## src/rtl/mem_stage_pkg.sv

```systemverilog
// mem_stage_pkg: FSM states, writeback select, alignment mask and MEM/WB record for mem_stage
package mem_stage_pkg;
    typedef enum logic [1:0] {S_IDLE, S_REQ, S_RDATA, S_DONE} state_e;
    typedef enum logic [1:0] {WB_ALU, WB_LOAD, WB_PC4} wb_sel_e;
    localparam logic [1:0] ALIGN_MASK = 2'b11;
    typedef struct packed {
        logic       valid;
        logic       reg_write;
        logic [4:0] rd;
        logic       misalign;
        logic       bus_err;
    } mem_wb_t;
    function automatic wb_sel_e wb_select(input logic jal, input logic mem_to_reg);
        return jal ? WB_PC4 : mem_to_reg ? WB_LOAD : WB_ALU;
    endfunction
endpackage

```

## src/rtl/mem_stage_mem_wb.sv

```systemverilog
// mem_wb: MEM/WB pipeline register; a bubble retires nothing but still carries error pulses
module mem_wb
    import mem_stage_pkg::*;
#(
    parameter int XLEN = 32
) (
    input  logic            clk,
    input  logic            reset,
    input  logic            bubble,
    input  mem_wb_t         d,
    input  logic [XLEN-1:0] d_wdata,
    output mem_wb_t         q,
    output logic [XLEN-1:0] q_wdata
);
    always_ff @(posedge clk) begin
        if (reset) begin
            q       <= '0;
            q_wdata <= '0;
        end else if (bubble) begin
            q       <= '{valid: 1'b0, reg_write: 1'b0, rd: 5'd0, misalign: d.misalign, bus_err: d.bus_err};
            q_wdata <= '0;
        end else begin
            q       <= d;
            q_wdata <= d_wdata;
        end
    end
endmodule

```

## src/rtl/mem_stage.sv

```systemverilog
// mem_stage: memory-access stage with req/gnt/rvalid bus FSM and MEM/WB register; MEM_STAGE_TIMEOUT_EN adds a bus timeout
module mem_stage
    import mem_stage_pkg::*;
#(
    parameter int XLEN           = 32,
    parameter int TIMEOUT_CYCLES = 255
) (
    input  logic            clk,
    input  logic            reset,
    input  logic [XLEN-1:0] mem_alu_result,
    input  logic [XLEN-1:0] mem_rs2_val,
    input  logic [4:0]      mem_rd,
    input  logic            mem_mem_read,
    input  logic            mem_mem_write,
    input  logic            mem_reg_write,
    input  logic            mem_mem_to_reg,
    input  logic            mem_jal,
    input  logic [XLEN-1:0] mem_pc_plus4,
    output logic            dbus_req,
    output logic            dbus_we,
    output logic [XLEN-1:0] dbus_addr,
    output logic [XLEN-1:0] dbus_wdata,
    input  logic            dbus_gnt,
    input  logic            dbus_rvalid,
    input  logic [XLEN-1:0] dbus_rdata,
    output logic            mem_stall,
    output logic            wb_valid,
    output logic            wb_reg_write,
    output logic [4:0]      wb_rd,
    output logic [XLEN-1:0] wb_wdata,
    output logic            misalign_err,
    output logic            bus_err
);
    state_e          state_q, state_d;
    logic            access, aligned, bubble, misalign, tmo_hit, tmo_q, bus_err_now;
    logic [XLEN-1:0] rdata_q, wdata_d;
    wb_sel_e         sel;
    mem_wb_t         wb_d, wb_q;

    assign access  = mem_mem_read || mem_mem_write;
    assign aligned = (mem_alu_result[1:0] & ALIGN_MASK) == 2'b00;

`ifdef MEM_STAGE_TIMEOUT_EN
    localparam int CW = $clog2(TIMEOUT_CYCLES + 1);
    logic [CW-1:0] cnt_q;
    logic          busy, progress;
    assign busy     = state_q == S_REQ || state_q == S_RDATA;
    assign progress = (state_q == S_REQ && dbus_gnt) || (state_q == S_RDATA && dbus_rvalid);
    assign tmo_hit  = busy && !progress && cnt_q >= CW'(TIMEOUT_CYCLES - 1);
    always_ff @(posedge clk) begin
        if (reset || state_q == S_IDLE) begin
            cnt_q <= '0;
            tmo_q <= 1'b0;
        end else if (busy) begin
            cnt_q <= cnt_q + 1'b1;
            tmo_q <= tmo_hit;
        end
    end
`else
    assign tmo_hit = 1'b0;
    assign tmo_q   = 1'b0;
`endif

    always_ff @(posedge clk) begin
        if (reset) begin
            state_q <= S_IDLE;
            rdata_q <= '0;
        end else begin
            state_q <= state_d;
            if (state_q == S_RDATA && dbus_rvalid) rdata_q <= dbus_rdata;
        end
    end

    // Bus progress outranks a timeout landing in the same cycle
    always_comb begin
        state_d   = state_q;
        mem_stall = 1'b0;
        bubble    = 1'b0;
        misalign  = 1'b0;
        case (state_q)
            S_IDLE: begin
                mem_stall = access && aligned;
                bubble    = access;
                misalign  = access && !aligned;
                state_d   = (access && aligned) ? S_REQ : S_IDLE;
            end
            S_REQ: begin
                mem_stall = 1'b1;
                bubble    = 1'b1;
                state_d   = dbus_gnt ? (mem_mem_write ? S_DONE : S_RDATA) : tmo_hit ? S_DONE : S_REQ;
            end
            S_RDATA: begin
                mem_stall = 1'b1;
                bubble    = 1'b1;
                state_d   = (dbus_rvalid || tmo_hit) ? S_DONE : S_RDATA;
            end
            default: state_d = S_IDLE;
        endcase
    end

    assign dbus_req    = state_q == S_REQ;
    assign dbus_we     = dbus_req && mem_mem_write;
    assign dbus_addr   = mem_alu_result;
    assign dbus_wdata  = mem_rs2_val;
    assign bus_err_now = state_q == S_DONE && tmo_q;
    assign sel         = wb_select(mem_jal, mem_mem_to_reg);
    assign wdata_d     = sel == WB_PC4 ? mem_pc_plus4 : sel == WB_LOAD ? rdata_q : mem_alu_result;
    assign wb_d        = '{valid: 1'b1, reg_write: mem_reg_write && !mem_mem_write && !bus_err_now,
                           rd: mem_rd, misalign: misalign, bus_err: bus_err_now};

    mem_wb #(.XLEN(XLEN)) u_mem_wb (
        .clk     (clk),
        .reset   (reset),
        .bubble  (bubble),
        .d       (wb_d),
        .d_wdata (wdata_d),
        .q       (wb_q),
        .q_wdata (wb_wdata)
    );

    assign wb_valid     = wb_q.valid;
    assign wb_reg_write = wb_q.reg_write;
    assign wb_rd        = wb_q.rd;
    assign misalign_err = wb_q.misalign;
    assign bus_err      = wb_q.bus_err;
endmodule
```

## config.mk

```make
export PLATFORM = asap7
export DESIGN_NAME = mem_stage
export DESIGN_NICKNAME = d
export VERILOG_FILES = /design/src/rtl/mem_stage_pkg.sv /design/src/rtl/mem_stage_mem_wb.sv /design/src/rtl/mem_stage.sv
export SDC_FILE = /design/constraint.sdc
export NUM_CORES = 1
export LEC_CHECK = 0
export BUFFER_PORTS_ARGS = -buffer_cell BUFx4_ASAP7_75t_R
export CORE_ASPECT_RATIO = 0.9
export CORE_MARGIN = 2.5
export CORE_UTILIZATION = 35
export CORNER = TC
export CTS_BUF_LIST = BUFx4_ASAP7_75t_R
export CTS_CLUSTER_SIZE = 14
export DETAILED_ROUTE_END_ITERATION = 8
export PLACE_DENSITY = 0.72
export SLEW_MARGIN = 0
export SYNTH_ARGS = -nofsm -noshare
export SYNTH_HDL_FRONTEND = slang
export SYNTH_SLANG_ARGS = --single-unit
```

## constraint.sdc

```tcl
# times in ps, capacitances in fF
create_clock -name clk -period 260 [get_ports clk]
set_input_delay 26 -clock clk [delete_from_list [all_inputs] [get_ports clk]]
set_output_delay 26 -clock clk [all_outputs]
set_load 1 [all_outputs]
```

## asap7_excerpts/config.mk

```make
# Some lines of asap7/config.mk
# A value set with ?= is a default, which the design's own settings replace.
export DONT_USE_CELLS          = *x1p*_ASAP7* *xp*_ASAP7*
export DONT_USE_CELLS          += SDF* ICG*
export MIN_ROUTING_LAYER       ?= M2
export MIN_CLK_ROUTING_LAYER   ?= M4
export MAX_ROUTING_LAYER       ?= M7
```

## asap7_excerpts/tech.lef

```lef
# Some lines of asap7/lef/asap7_tech_1x_201209.lef
LAYER M1
  TYPE ROUTING ;
  DIRECTION VERTICAL ;
  PITCH 0.036 ;
  WIDTH 0.018 ;
END M1
LAYER M2
  TYPE ROUTING ;
  DIRECTION HORIZONTAL ;
  WIDTH 0.018 ;
  PITCH 0.045 0.036 ;
END M2
LAYER M3
  TYPE ROUTING ;
  DIRECTION VERTICAL ;
  PITCH 0.036 ;
  WIDTH 0.018 ;
END M3
LAYER M4
  TYPE ROUTING ;
  DIRECTION HORIZONTAL ;
  PITCH 0.048 ;
  WIDTH 0.024 ;
END M4
LAYER M5
  TYPE ROUTING ;
  DIRECTION VERTICAL ;
  PITCH 0.048 ;
  WIDTH 0.024 ;
END M5
LAYER M6
  TYPE ROUTING ;
  DIRECTION HORIZONTAL ;
  PITCH 0.064 ;
  WIDTH 0.032 ;
END M6
LAYER M7
  TYPE ROUTING ;
  DIRECTION VERTICAL ;
  PITCH 0.064 ;
  WIDTH 0.032 ;
  TYPE ROUTING ;
  DIRECTION VERTICAL ;
END M7
# Some lines of asap7/lef/asap7sc7p5t_28_R_1x_220121a.lef
SITE asap7sc7p5t
  CLASS CORE ;
  SIZE 0.054 BY 0.270 ;
END asap7sc7p5t
```

## asap7_excerpts/setRC.tcl

```tcl
# Some lines of asap7/setRC.tcl
# kohm/um and fF/um, for estimates until the routed wires are extracted.
set_layer_rc -layer M2 -resistance 4.62311E-02 -capacitance 1.84542E-01
set_layer_rc -layer M3 -resistance 3.63251E-02 -capacitance 1.53955E-01
set_layer_rc -layer M4 -resistance 2.03083E-02 -capacitance 1.89434E-01
set_layer_rc -layer M5 -resistance 1.93005E-02 -capacitance 1.71593E-01
set_layer_rc -layer M6 -resistance 1.18619E-02 -capacitance 1.76146E-01
set_layer_rc -layer M7 -resistance 1.25311E-02 -capacitance 1.47030E-01
set_wire_rc -signal -resistance 3.23151E-02 -capacitance 1.73323E-01
set_wire_rc -clock -resistance 5.13971E-02 -capacitance 1.44549E-01
```

## asap7_excerpts/cells.lib

```liberty
/* An excerpt, not the whole library; the values are those that the flow read. It holds, for a
   selection of cell families, the type with the most instances after synthesis of run 1. It also
   covers part of the worst setup path after synthesis of run 1. Delay tables are given for some
   arcs of that path. All files have the units and conditions of the first. Other cells, attributes
   and tables are omitted. */
/* asap7/lib/NLDM/asap7sc7p5t_INVBUF_RVT_TT_nldm_220122.lib.gz */
library (asap7sc7p5t_INVBUF_RVT_TT_nldm_211120) {
  delay_model : table_lookup;
  capacitive_load_unit (1,ff);
  leakage_power_unit : "1pW";
  time_unit : "1ps";
  voltage_unit : "1V";
  nom_temperature : 25;
  nom_voltage : 0.7;
  operating_conditions (PVT_0P7V_25C) {
    process : 1;
    temperature : 25;
    voltage : 0.7;
  }
  lu_table_template (delay_template_7x7_x1) {
    variable_1 : input_net_transition;
    variable_2 : total_output_net_capacitance;
  }
  cell (BUFx2_ASAP7_75t_R) {
    area : 0.0729;
    leakage_power () {
      value : 136.426;
    }
    pin (Y) {
      direction : output;
      function : "A";
    }
    pin (A) {
      direction : input;
      capacitance : 0.534279;
      rise_capacitance : 0.534279;
      fall_capacitance : 0.53423;
    }
  }
  cell (BUFx3_ASAP7_75t_R) {
    area : 0.08748;
    pin (Y) {
      direction : output;
      function : "A";
      timing () {
        related_pin : "A";
        timing_sense : positive_unate;
        timing_type : combinational;
        cell_fall (delay_template_7x7_x1) {
          index_1 ("5, 10, 20, 40, 80, 160, 320");
          index_2 ("1.44, 2.88, 5.76, 11.52, 23.04, 46.08, 92.16");
          values ( \
            "16.6395, 18.8667, 22.6254, 29.2754, 41.9648, 67.0208, 116.975", \
            "18.3329, 20.5664, 24.3236, 30.9962, 43.6936, 68.7655, 118.733", \
            "22.0225, 24.2364, 27.9728, 34.4761, 47.1618, 72.2073, 122.171", \
            "28.2286, 30.5576, 34.4179, 41.1153, 53.6814, 78.6843, 128.637", \
            "36.802, 39.3076, 43.3931, 50.3196, 63.009, 88.0221, 137.98", \
            "48.5232, 51.374, 55.7983, 62.9923, 75.8811, 100.929, 150.946", \
            "64.3952, 67.6884, 72.6856, 80.5673, 93.6845, 118.575, 168.232" \
          );
        }
      }
    }
    pin (A) {
      direction : input;
      capacitance : 0.62959;
      rise_capacitance : 0.62959;
      fall_capacitance : 0.629566;
    }
  }
  cell (INVx1_ASAP7_75t_R) {
    area : 0.04374;
    leakage_power () {
      value : 51.1588;
    }
    pin (Y) {
      direction : output;
      function : "!A";
    }
    pin (A) {
      direction : input;
      capacitance : 0.619928;
      rise_capacitance : 0.619928;
      fall_capacitance : 0.619647;
    }
  }
  cell (INVx2_ASAP7_75t_R) {
    area : 0.05832;
    pin (Y) {
      direction : output;
      function : "!A";
      timing () {
        related_pin : "A";
        timing_sense : negative_unate;
        timing_type : combinational;
        cell_fall (delay_template_7x7_x1) {
          index_1 ("5, 10, 20, 40, 80, 160, 320");
          index_2 ("1.44, 2.88, 5.76, 11.52, 23.04, 46.08, 92.16");
          values ( \
            "5.72438, 8.12161, 12.8499, 22.1735, 40.862, 78.2716, 153.012", \
            "7.30973, 9.83937, 14.5092, 23.8839, 42.5137, 79.938, 154.639", \
            "9.59509, 12.9774, 18.1067, 27.4291, 46.1422, 83.5147, 158.124", \
            "12.5998, 17.2747, 24.2315, 34.7631, 53.3924, 90.5851, 165.239", \
            "16.4394, 22.9061, 32.6405, 46.77, 67.9027, 104.956, 179.416", \
            "21.1929, 30.1373, 43.4081, 62.7872, 91.71, 134.283, 208.809", \
            "26.7563, 38.9331, 57.5861, 84.5454, 124.127, 182.486, 267.653" \
          );
        }
      }
    }
    pin (A) {
      direction : input;
      capacitance : 1.19281;
      rise_capacitance : 1.19281;
      fall_capacitance : 1.19161;
    }
  }
}
/* asap7/lib/NLDM/asap7sc7p5t_OA_RVT_TT_nldm_211120.lib.gz */
library (asap7sc7p5t_OA_RVT_TT_nldm_211120) {
  cell (OA211x2_ASAP7_75t_R) {
    area : 0.11664;
    leakage_power () {
      value : 158.446;
    }
    pin (Y) {
      direction : output;
      function : "(A1 * B * C) + (A2 * B * C)";
    }
    pin (A1) {
      direction : input;
      capacitance : 0.488092;
      rise_capacitance : 0.483123;
      fall_capacitance : 0.488092;
    }
    pin (A2) {
      direction : input;
      capacitance : 0.516908;
      rise_capacitance : 0.516651;
      fall_capacitance : 0.516908;
    }
    pin (B) {
      direction : input;
      capacitance : 0.393812;
      rise_capacitance : 0.393812;
      fall_capacitance : 0.387549;
    }
    pin (C) {
      direction : input;
      capacitance : 0.404454;
      rise_capacitance : 0.404454;
      fall_capacitance : 0.395856;
    }
  }
}
/* asap7/lib/NLDM/asap7sc7p5t_SEQ_RVT_TT_nldm_220123.lib */
library (asap7sc7p5t_SEQ_RVT_TT_nldm_220123) {
  cell (DFFHQNx1_ASAP7_75t_R) {
    area : 0.2916;
    leakage_power () {
      value : 229.737;
    }
    pin (QN) {
      direction : output;
      function : "IQN";
    }
    pin (CLK) {
      direction : input;
      capacitance : 0.474736;
      rise_capacitance : 0.474467;
      fall_capacitance : 0.474736;
    }
    pin (D) {
      direction : input;
      capacitance : 0.558822;
      rise_capacitance : 0.558822;
      fall_capacitance : 0.555706;
    }
    ff (IQN,IQNN) {
      clocked_on : "CLK";
      next_state : "!D";
    }
  }
}
```

### Use of the excerpt's cells after synthesis of run 1

Cells by type
* BUFx2: number 82, area 5.978 µm²
* DFFHQNx1: number 74, area 21.578 µm²
* OA211x2: number 67, area 7.815 µm²
* INVx1: number 47, area 2.056 µm²
* BUFx3: number 5, area 0.437 µm²
* INVx2: number 2, area 0.117 µm²
* types not in the excerpt (13): number 152, area 13.661 µm²
* total: number 429, area 51.642 µm²

### Cell delays on the worst setup path before layout of run 1

No wires, ideal clock.

* path kind: reg-to-reg
* launch clock arrival: 0.0 ps

Arc by arc
* DFFHQNx1: arc CLK -> QN, edge in and out rise -> rise, input transition 0.0 ps, fanout 5, load 3.21 fF, arc delay 59.5 ps
* INVx2: arc A -> Y, edge in and out rise -> fall, input transition 39.9 ps, fanout 4, load 2.17 fF, arc delay 15.0 ps
* OR3x1: arc B -> Y, edge in and out fall -> fall, input transition 16.3 ps, fanout 2, load 1.16 fF, arc delay 32.3 ps
* BUFx3: arc A -> Y, edge in and out fall -> fall, input transition 15.5 ps, fanout 10, load 9.25 fF, arc delay 30.3 ps
* BUFx6f: arc A -> Y, edge in and out fall -> fall, input transition 25.1 ps, fanout 10, load 9.90 fF, arc delay 27.8 ps
* NAND2x1: arc B -> Y, edge in and out fall -> rise, input transition 16.2 ps, fanout 1, load 0.39 fF, arc delay 10.6 ps
* OA211x2: arc B -> Y, edge in and out rise -> rise, input transition 15.5 ps, fanout 1, load 0.56 fF, arc delay 26.9 ps

* arrival time: 202.4 ps
* required time: 239.9 ps
* slack: 37.5 ps

==> impl_metrics.tcl, run 1 <==
set metrics [dict create \
    fmax_mhz 3852 \
    ant_nets 0 \
    slowest_stage "DFFHQNx1" \
    worst_hold_startpoint "mem_rd[1]" \
    use_m2 0.1064 \
    maxSlewHeadroom 0.6931 \
    core_sq_um 141.1 \
    required_ps 234 \
    vias 4228 \
    clock_latency_ps 63 \
    yosysTopAreaCell "DFFHQNx1" \
    rsz0062_at_grt "true" \
    reg2regPathDepth 6 \
    yosysSeqAreaShare 0.4178 \
    syn_area_sq_um 51.64 \
    synthAdderAreaFrac 0 \
    synth_xor_area_frac 0 \
    cap_violations 0 \
    netlist_instances 429 \
    track_usage 0.06036 \
    synth_comb_area_leader "simple AND/OR/NAND/NOR gates" \
    grt-busiest-layer "M2" \
    grt_pass1_wl_microns 2215 \
    drt-total-wl_microns 1507 \
    p_leak_nw 74.66 \
    synth-compound-area-share 0.1570 \
    cp_cell_sequence "OA211x2 > AND3x1 > OR3x1 > BUFx4f" \
    worst_pin_slew_ps 98.22 \
    peakVddDrop_mv 3.712 \
    drtPass1Iterations 4 \
    status "finished, final reports clean" \
    rows 41 \
    die_area_sq_um 294.2 \
    fp.dieH_microns 16.52 \
    syn_area_per_cell_sq_um 0.1204 \
    hold_depth 3 \
    final_core_util 0.5241 \
    die_w_microns 17.80 \
    syn_nets 571 \
    worstPathArrival_ps 234 \
    diodes 0 \
    first_global_vias 4126 \
    reg2reg_from "state_q[0]" \
    cts_root_buf "BUFx4" \
    synth_cell_types 19 \
    area_delta_synth_final_pct 43.17 \
    finalHoldViolCount 0 \
    critPathKind "flip-flop to output pin" \
    nets 762 \
    drt_iter0_markers 53 \
    startpoint_type "flip-flop" \
    cts_tree "done" \
    setup_violations 0 \
    max_stage_delay_ps 56 \
    numCtsBuffers 9 \
    place_congestion 0.5406 \
    hold_path_class "input pin to flip-flop" \
    synth_simple_gate_area_share 0.2445 \
    grt_util_m4 0.05365 \
    grt_overflow 0 \
    worst_hold_slack_ps 5.003 \
    yosysWarningCount 1 \
    grt_max_degree 65 \
    cpLargestDelayFamily "flip-flops" \
    hpwl_microns 1176 \
    m3_usage 0.1028 \
    htree_levels 3 \
    avgViaCountPerCell 5.989 \
    start_util 0.3661 \
    period_share 0.9986 \
    numPortBuffers 184 \
    fin_skew_ps 3.849 \
    rrSetupSlack_ps 22 \
    yosys_register_bits 74 \
    end_kind "output pin" \
    clkTransAtPathRegs_ps 23 \
    period_minus_slack_ps 259.6 \
    p_per_area_nw_per_um2 9761 \
    numClockSinks 74 \
    drive_gt1_frac 0.6362 \
    cp_max_fo 2 \
    r2r-end "rdata_q[20]" \
    wl_per_cell_microns 2.135 \
    slew_violations 0 \
    clock_path_buffers 2 \
    holdPathEnd "u_mem_wb.q[3]" \
    critPathBufInv 1 \
    io_pins 250 \
    post-route-drc-count 0 \
    yosys-top-cells-area "DFFHQNx1, OA211x2, BUFx2, AND2x2, OR3x1" \
    synth_top_area_share 0.4178 \
]
==> layout make-up <==
cell class              count  area (sq um)
flip-flops and latches     74         21.58
inverters                  49         2.172
fillers                   665         67.14
clock buffers              12         1.225
multi-input cells         214         20.73
repair buffers            271         25.57
tie cells                   1       0.04374
clock inverters             3        0.2187
well taps                  82         2.391
==> worst max path at each step <==
stage / start / end / slack (ps) / depth (start not counted)
2_1_floorplan: state_q[0] / rdata_q[12] / 38 / 6
3_3_place_gp: state_q[0] / rdata_q[24] / 40 / 5
3_5_place_dp: state_q[0] / rdata_q[22] / 33 / 5
4_1_cts: state_q[1] / mem_stall / -3 / 4
5_1_grt: state_q[1] / mem_stall / -11 / 4
6_report: state_q[1] / mem_stall / 0.4 / 4
==> what timing repair did <==
action	in CTS	in global routing
endpoints found under the setup margin	1	1
endpoints found under the hold margin	71	3
gates resized for setup	1	0
hold buffers	74	3
pin swaps	3	0
setup buffers	2	0
==> synthesized netlist by cell type <==
cell type  instances
INVx1             47
OR2x2              1
BUFx2             82
AND2x2            40
AND3x2             1
INVx2              2
OA211x2           67
AOI21x1            1
AO21x1             2
BUFx12f            1
NOR2x1            32
NAND2x1           33
DFFHQNx1          74
BUFx3              5
TIELOx1            1
BUFx6f             3
OR4x1              1
AND3x1             2
OR3x1             34
==> sequential cells by signal (all words and copies together), names as in the netlist <==
signal            flops
u_mem_wb.q            8
u_mem_wb.q_wdata     32
state_q               2
rdata_q              32
==> layer usage <==
| metal | part of all wire | wire (microns) |
|---|---|---|
| M2 | 0.34 | 510 |
| M3 | 0.39 | 585 |
| M4 | 0.16 | 241 |
| M5 | 0.11 | 168 |
| M6 | 0.0013 | 2 |
| M7 | 0 | 0 |
==> logic make-up (layout without fill, tap and decap cells) <==
logic type	after synthesis	count (layout)
flip-flops	74	74
AND/OR/NAND/NOR	144	144
AO/OA/AOI/OAI	70	70
buffers and inverters	140	335
other	1	1
==> tightest hold or removal path, cell delays in order <==
cell and delay (ps):
BUFx2 15, BUFx4 24, AND2x2 19
==> report_power, final <==
group          internal, mW  total (mW)  switching [mW]
logic                 0.108       0.163          0.0549
registers             0.352       0.358         0.00567
clock network        0.0867       0.201           0.114
total                 0.547       0.722           0.174
==> cells in the final DEF (no fill, tap or decap) <==
| cell type | Yosys | routed |
|---|---|---|
| DFFHQNx1 | 74 | 74 |
| TIELOx1 | 1 | 1 |
| AND3x1 | 2 | 2 |
| INVx5 | 0 | 1 |
| AOI21x1 | 1 | 1 |
| BUFx10 | 0 | 1 |
| OR4x1 | 1 | 1 |
| NAND2x1 | 33 | 33 |
| OR2x2 | 1 | 1 |
| BUFx4f | 0 | 1 |
| BUFx6f | 3 | 3 |
| OR3x1 | 34 | 34 |
| INVx1 | 47 | 47 |
| NOR2x1 | 32 | 32 |
| BUFx4 | 0 | 195 |
| AND2x2 | 40 | 40 |
| BUFx2 | 82 | 77 |
| AO21x1 | 2 | 2 |
| BUFx3 | 5 | 6 |
| AND3x2 | 1 | 1 |
| OA211x2 | 67 | 67 |
| INVx2 | 2 | 4 |
==> stage by stage <==
step	instance area (sq um)	instances	TNS [ps]	setup WS (ps)	total power [mW]
after detailed placement	66.69	612	0	33.01	0.5151
after floorplan	51.64	429	0	37.52	0.4542
final	73.94	706	0	0.3628	0.7217
after global placement	66.69	612	0	39.86	0.5140
after CTS	73.72	703	-3.197	-3.197	0.7284
after global routing	73.94	706	-11.22	-11.22	0.7454
Power figures use the tool's default switching activity.
==> run 2, diff against run 1 <==
--- a/config.mk
+++ b/config.mk
@@ -5,7 +5,9 @@
 export SDC_FILE = /design/constraint.sdc
 export NUM_CORES = 1
 export LEC_CHECK = 0
+export ABC_CLOCK_PERIOD_IN_PS = 260
 export BUFFER_PORTS_ARGS = -buffer_cell BUFx4_ASAP7_75t_R
+export CAP_MARGIN = 0
 export CORE_ASPECT_RATIO = 0.9
 export CORE_MARGIN = 2.5
 export CORE_UTILIZATION = 35
@@ -14,6 +16,7 @@
 export CTS_CLUSTER_SIZE = 14
 export DETAILED_ROUTE_END_ITERATION = 8
 export PLACE_DENSITY = 0.72
+export RECOVER_POWER = 100
 export SLEW_MARGIN = 0
 export SYNTH_ARGS = -nofsm -noshare
 export SYNTH_HDL_FRONTEND = slang
==> impl_metrics.tcl, run 2 (same netlist as run 1, synthesis figures left out) <==
set metrics [dict create \
    m3_length_microns 584 \
    hpwl_microns 1176 \
    fp.dieH_microns 16.52 \
    place_congestion 0.5406 \
    multi_input_area_sq_um 20.73 \
    holdPathEnd "u_mem_wb.q[3]" \
    core_sq_um 141.1 \
    start_util 0.3661 \
    io_pins 250 \
    area_delta_synth_final_pct 42.77 \
    cpLargestDelayFamily "buffers and inverters" \
    slew_violations 0 \
    cts_root_buf "BUFx4" \
    die_w_microns 17.80 \
    wirelength_m2_microns 511 \
    rows 41 \
    p_leak_nw 73.99 \
    regArea_sq_um 21.58 \
    drt-total-wl_microns 1510 \
    startpoint_type "flip-flop" \
    nets 762 \
    clock_latency_ps 63 \
    m4_length_microns 242 \
    slowest_stage "DFFHQNx1" \
    status "finished, violations left" \
    path_common_cell "BUFx2" \
    numClockSinks 74 \
    fmax_mhz 3826 \
    hold_path_class "input pin to flip-flop" \
    period_minus_slack_ps 261.4 \
    period_share 1.005 \
    die_area_sq_um 294.2 \
    drt_iter0_markers 47 \
    reg2reg_from "state_q[0]" \
    top_layer "M6" \
    numPortBuffers 184 \
    required_ps 315 \
    total_power_mw 0.7214 \
    cp_max_fo 27 \
    clock_path_buffers 2 \
    htree_levels 3 \
    ant_nets 0 \
    finalHoldViolCount 0 \
    setup_violations 1 \
    layout_commonest_cell "BUFx4" \
    rsz0062_at_grt "true" \
    nFillCells 669 \
    critPathKind "flip-flop to flip-flop" \
    drive_gt1_frac 0.6362 \
    wl_per_cell_microns 2.139 \
    fin_skew_ps 3.778 \
    maxSlewHeadroom 0.6377 \
    grt_pass1_wl_microns 2215 \
    clkTransAtPathRegs_ps 23 \
    reg2regPathDepth 7 \
    violations "negative setup slack" \
    end_kind "flip-flop" \
    first_global_vias 4126 \
    grt_overflow 0 \
    numCtsBuffers 9 \
    hold_depth 3 \
    worst_pin_slew_ps 115.9 \
    layout_common_cells "BUFx4, BUFx2, DFFHQNx1" \
    worst_hold_startpoint "mem_rd[1]" \
    setup_slack_ps -1.381 \
    cap_violations 0 \
    critPathBufInv 4 \
    max_stage_delay_ps 58 \
    p_per_area_nw_per_um2 9784 \
    vias 4236 \
    fin_tns_setup_ps -1.381 \
    rrSetupSlack_ps -1 \
    drtPass1Iterations 4 \
    worstPathArrival_ps 316 \
    diodes 0 \
    final_core_util 0.5226 \
    grt_max_degree 65 \
    worst_hold_slack_ps 5.012 \
    top_regs "rdata_q x32, u_mem_wb.q_wdata x32, u_mem_wb.q x8" \
    avgViaCountPerCell 6.000 \
    peakVddDrop_mv 3.723 \
    track_usage 0.06036 \
    post-route-drc-count 0 \
    cts_tree "done" \
    cp_cell_sequence "BUFx3 > INVx2 > OR4x1 > AOI21x1 > BUFx2 > AND3x2 > BUFx2" \
    r2r-end "u_mem_wb.q[7]" \
]
run 2: layout make-up:
class / count / share of cell area
clock buffer: 12 / 0.01661
clock inverter: 3 / 0.002966
inverter: 49 / 0.02946
multi-input combinational: 214 / 0.2812
sequential: 74 / 0.2927
tap: 82 / 0.03243
tie: 1 / 0.0005932
timing repair buffer: 271 / 0.3441
run 2: through the flow:
stage | instances | setup slack (ps) | area, sq um
global route | 706 | -11.22 | 73.73
floorplan | 429 | 37.52 | 51.64
finish | 706 | -1.381 | 73.73
CTS | 703 | -3.197 | 73.72
detailed placement | 612 | 33.01 | 66.69
global placement | 612 | 39.86 | 66.69
run 2: worst min-delay path: stages:
cell    delay [ps]
BUFx2           15
BUFx4           24
AND2x2          19
run 2: timing repair:
action                     CTS  global route
gates resized for setup      1             0
setup buffers                2             0
pin swaps                    3             0
hold buffers                74             3
setup endpoints to repair    1             1
hold endpoints to repair    71             3
run 2: metal layers:
metal,global-route usage,vias to the layer above
M7,0,-
M6,0.002220,0
M5,0.03763,22
M4,0.05365,149
M3,0.1028,311
M2,0.1064,2049
M1,-,1705
run 2: worst max path at each step:
stage	start	end	slack, ps	cells after the start
4_1_cts	state_q[1]	mem_stall	-3	4
6_report	state_q[0]	u_mem_wb.q[7]	-1	7
5_1_grt	state_q[1]	mem_stall	-11	4
3_3_place_gp	state_q[0]	rdata_q[24]	40	5
2_1_floorplan	state_q[0]	rdata_q[12]	38	6
3_5_place_dp	state_q[0]	rdata_q[22]	33	5
run 2: power by group:
group | switching, mW | total, mW | internal [mW]
combinational | 0.0547 | 0.163 | 0.108
clock | 0.114 | 0.201 | 0.0867
sequential | 0.00567 | 0.358 | 0.352
==> run 3, diff against run 2 <==
--- a/config.mk
+++ b/config.mk
@@ -5,6 +5,7 @@
 export SDC_FILE = /design/constraint.sdc
 export NUM_CORES = 1
 export LEC_CHECK = 0
+export ABC_AREA = 1
 export ABC_CLOCK_PERIOD_IN_PS = 260
 export BUFFER_PORTS_ARGS = -buffer_cell BUFx4_ASAP7_75t_R
 export CAP_MARGIN = 0
@@ -15,7 +16,7 @@
 export CTS_BUF_LIST = BUFx4_ASAP7_75t_R
 export CTS_CLUSTER_SIZE = 14
 export DETAILED_ROUTE_END_ITERATION = 8
-export PLACE_DENSITY = 0.72
+export PLACE_DENSITY = 0.69
 export RECOVER_POWER = 100
 export SLEW_MARGIN = 0
 export SYNTH_ARGS = -nofsm -noshare
==> impl_metrics.tcl, run 3 <==
set metrics [dict create \
    status "finished, final reports clean" \
    startpoint_type "flip-flop" \
    clkTransAtPathRegs_ps 22 \
    track_usage 0.06067 \
    synth-main-ff-cell "DFFHQNx1" \
    netlist_instances 572 \
    cts_root_buf "BUFx4" \
    numClockSinks 74 \
    end_kind "output pin" \
    io_pins 250 \
    hold_path_class "input pin to flip-flop" \
    synth_cell_types 21 \
    dp_cells 767 \
    drive_gt1_frac 0.4640 \
    reg2reg_from "state_q[1]" \
    layout_commonest_cell "BUFx4" \
    grt_pass1_wl_microns 2610 \
    numPortBuffers 184 \
    avgViaCountPerCell 5.619 \
    nets 877 \
    numCtsBuffers 9 \
    area_delta_synth_final_pct 31.89 \
    stdcell_count 829 \
    syn_area_per_cell_sq_um 0.1123 \
    syn_nets 714 \
    netlist_top_cells_count "NOR2x1, BUFx2, INVx1" \
    p_per_area_nw_per_um2 8975 \
    yosys-top-cells-area "DFFHQNx1, NOR2x1, AOI21x1, BUFx2, AND2x2" \
    post-route-drc-count 0 \
    cp_max_fo 3 \
    vias 4658 \
    cpLargestDelayFamily "simple AND/OR/NAND/NOR gates" \
    placed_area_sq_um 79.81 \
    yosysWarningCount 1 \
    syn_area_sq_um 64.24 \
    diodes 0 \
    critPathBufInv 1 \
    slowest_stage "DFFHQNx2" \
    worst_pin_slew_ps 154.3 \
    wl_per_cell_microns 2.066 \
    grt_overflow 0 \
    clock_path_buffers 2 \
    period_share 0.9722 \
    layout_common_cells "BUFx4, NOR2x1, INVx1" \
    crit_path_start "state_q[1]" \
    ant_nets 0 \
    place_congestion 0.5432 \
    peakVddDrop_mv 2.310 \
    cap_violations 0 \
    synth_top_area_share 0.3359 \
    drt_iter0_markers 20 \
    yosysSeqAreaShare 0.3359 \
    start_util 0.3642 \
    finalHoldViolCount 0 \
    cts_tree "done" \
    fp.dieH_microns 17.85 \
    clock_latency_ps 62 \
    drt-total-wl_microns 1713 \
    fin_skew_ps 3.198 \
    max_stage_delay_ps 70 \
    slew_violations 0 \
    top_regs "rdata_q x32, u_mem_wb.q_wdata x32, u_mem_wb.q x8" \
    fmax_mhz 3956 \
    worstPathArrival_ps 227 \
    required_ps 234 \
    fin_tns_setup_ps 0 \
    worst_hold_startpoint "mem_alu_result[0]" \
    drtPass1Iterations 4 \
    setup_violations 0 \
    p_leak_nw 78.77 \
    yosysMostFrequentCell "NOR2x1" \
    die_area_sq_um 344.2 \
    yosysTopAreaCell "DFFHQNx1" \
    period_minus_slack_ps 252.8 \
    grt_max_degree 33 \
    fin_area_sq_um 84.72 \
    die_w_microns 19.28 \
    core_sq_um 176.4 \
    path_common_cell "NAND2x1" \
    critPathKind "flip-flop to output pin" \
    rsz0062_at_grt "true" \
    first_global_vias 4781 \
    htree_levels 3 \
    maxSlewHeadroom 0.5178 \
    total_power_mw 0.7604 \
    cp_cell_sequence "NAND2x1 > NOR2x1 > NAND2x1 > NAND2x1 > BUFx4f" \
    rows 46 \
    nFillCells 909 \
    yosys_register_bits 74 \
    hpwl_microns 1400 \
    synthArstFlopShare 0 \
]
## run 3: metal layers
metal / wire (microns) / global-route usage / vias up
M7: 0 / 0 / -
M6: 3 / 0.001786 / 0
M5: 147 / 0.03060 / 24
M4: 238 / 0.04306 / 161
M3: 707 / 0.1083 / 256
M2: 616 / 0.1173 / 2259
M1: - / - / 1958
## run 3: cell families (layout without fill, tap and decap cells)
family | after synthesis | in the layout | synth area share
and+or+nand+nor | 215 | 215 | 0.3048
other | 1 | 1 | 0.0006809
AOI/OAI and AO/OA | 99 | 99 | 0.1802
xor gates and xnor gates | 1 | 1 | 0.002724
DFF | 74 | 74 | 0.3359
buffers and inverters | 182 | 347 | 0.1757
## run 3: worst paths after layout
check	to	slack, ps	cells past startpoint
setup / recovery	mem_stall	7	5
hold / removal	u_mem_wb.q[1]	5	3
setup reg to reg	rdata_q[11]	10	7
hold reg to reg	rdata_q[17]	65	3
## run 3: timing repair
action / 4_1_cts / 5_1_grt
endpoints found under the setup margin: 2 / 8
pin swaps: 4 / 3
endpoints found under the hold margin: 39 / 0
resized for setup: 2 / 2
hold buffers: 42 / 0
setup buffers: 4 / 3
gates cloned: 0 / 0
## run 3: worst reg2reg max path: cells and delay by family, from the launching register on
kind                   cells  stage delay [ps]
AO/OA/AOI/OAI              2               41
buffers and inverters      4              118
flip-flops                 1               67
AND/OR/NAND/NOR            1               14
## run 3: cell type report
type | count | area, sq um | area share
clock buffers | 11 | 1.123 | 0.01325
clock inverters | 2 | 0.1166 | 0.001377
inverters | 87 | 3.864 | 0.04560
multi-input cells | 315 | 31.39 | 0.3705
flip-flops and latches | 74 | 21.59 | 0.2549
well taps | 92 | 2.683 | 0.03166
tie cells | 1 | 0.04374 | 0.0005163
repair buffers | 247 | 23.91 | 0.2822
## run 3: metrics by stage
step	utilization	hold slack, ps	worst slack, ps
finish	0.4803	5.222	7.215
global route	0.4803	0.4807	-4.319
CTS	0.4790	0.4867	0.1005
detailed placement	0.4525	52.02	14.00
global placement	0.4525	52.02	21.33
floorplan	-	31.10	36.36
## run 3: where the power goes
part           switching (mW)  internal (mW)  total (mW)
Clock                   0.110         0.0778       0.188
Sequential            0.00450          0.354       0.359
Combinational          0.0991          0.114       0.213
Total                   0.214          0.546       0.760
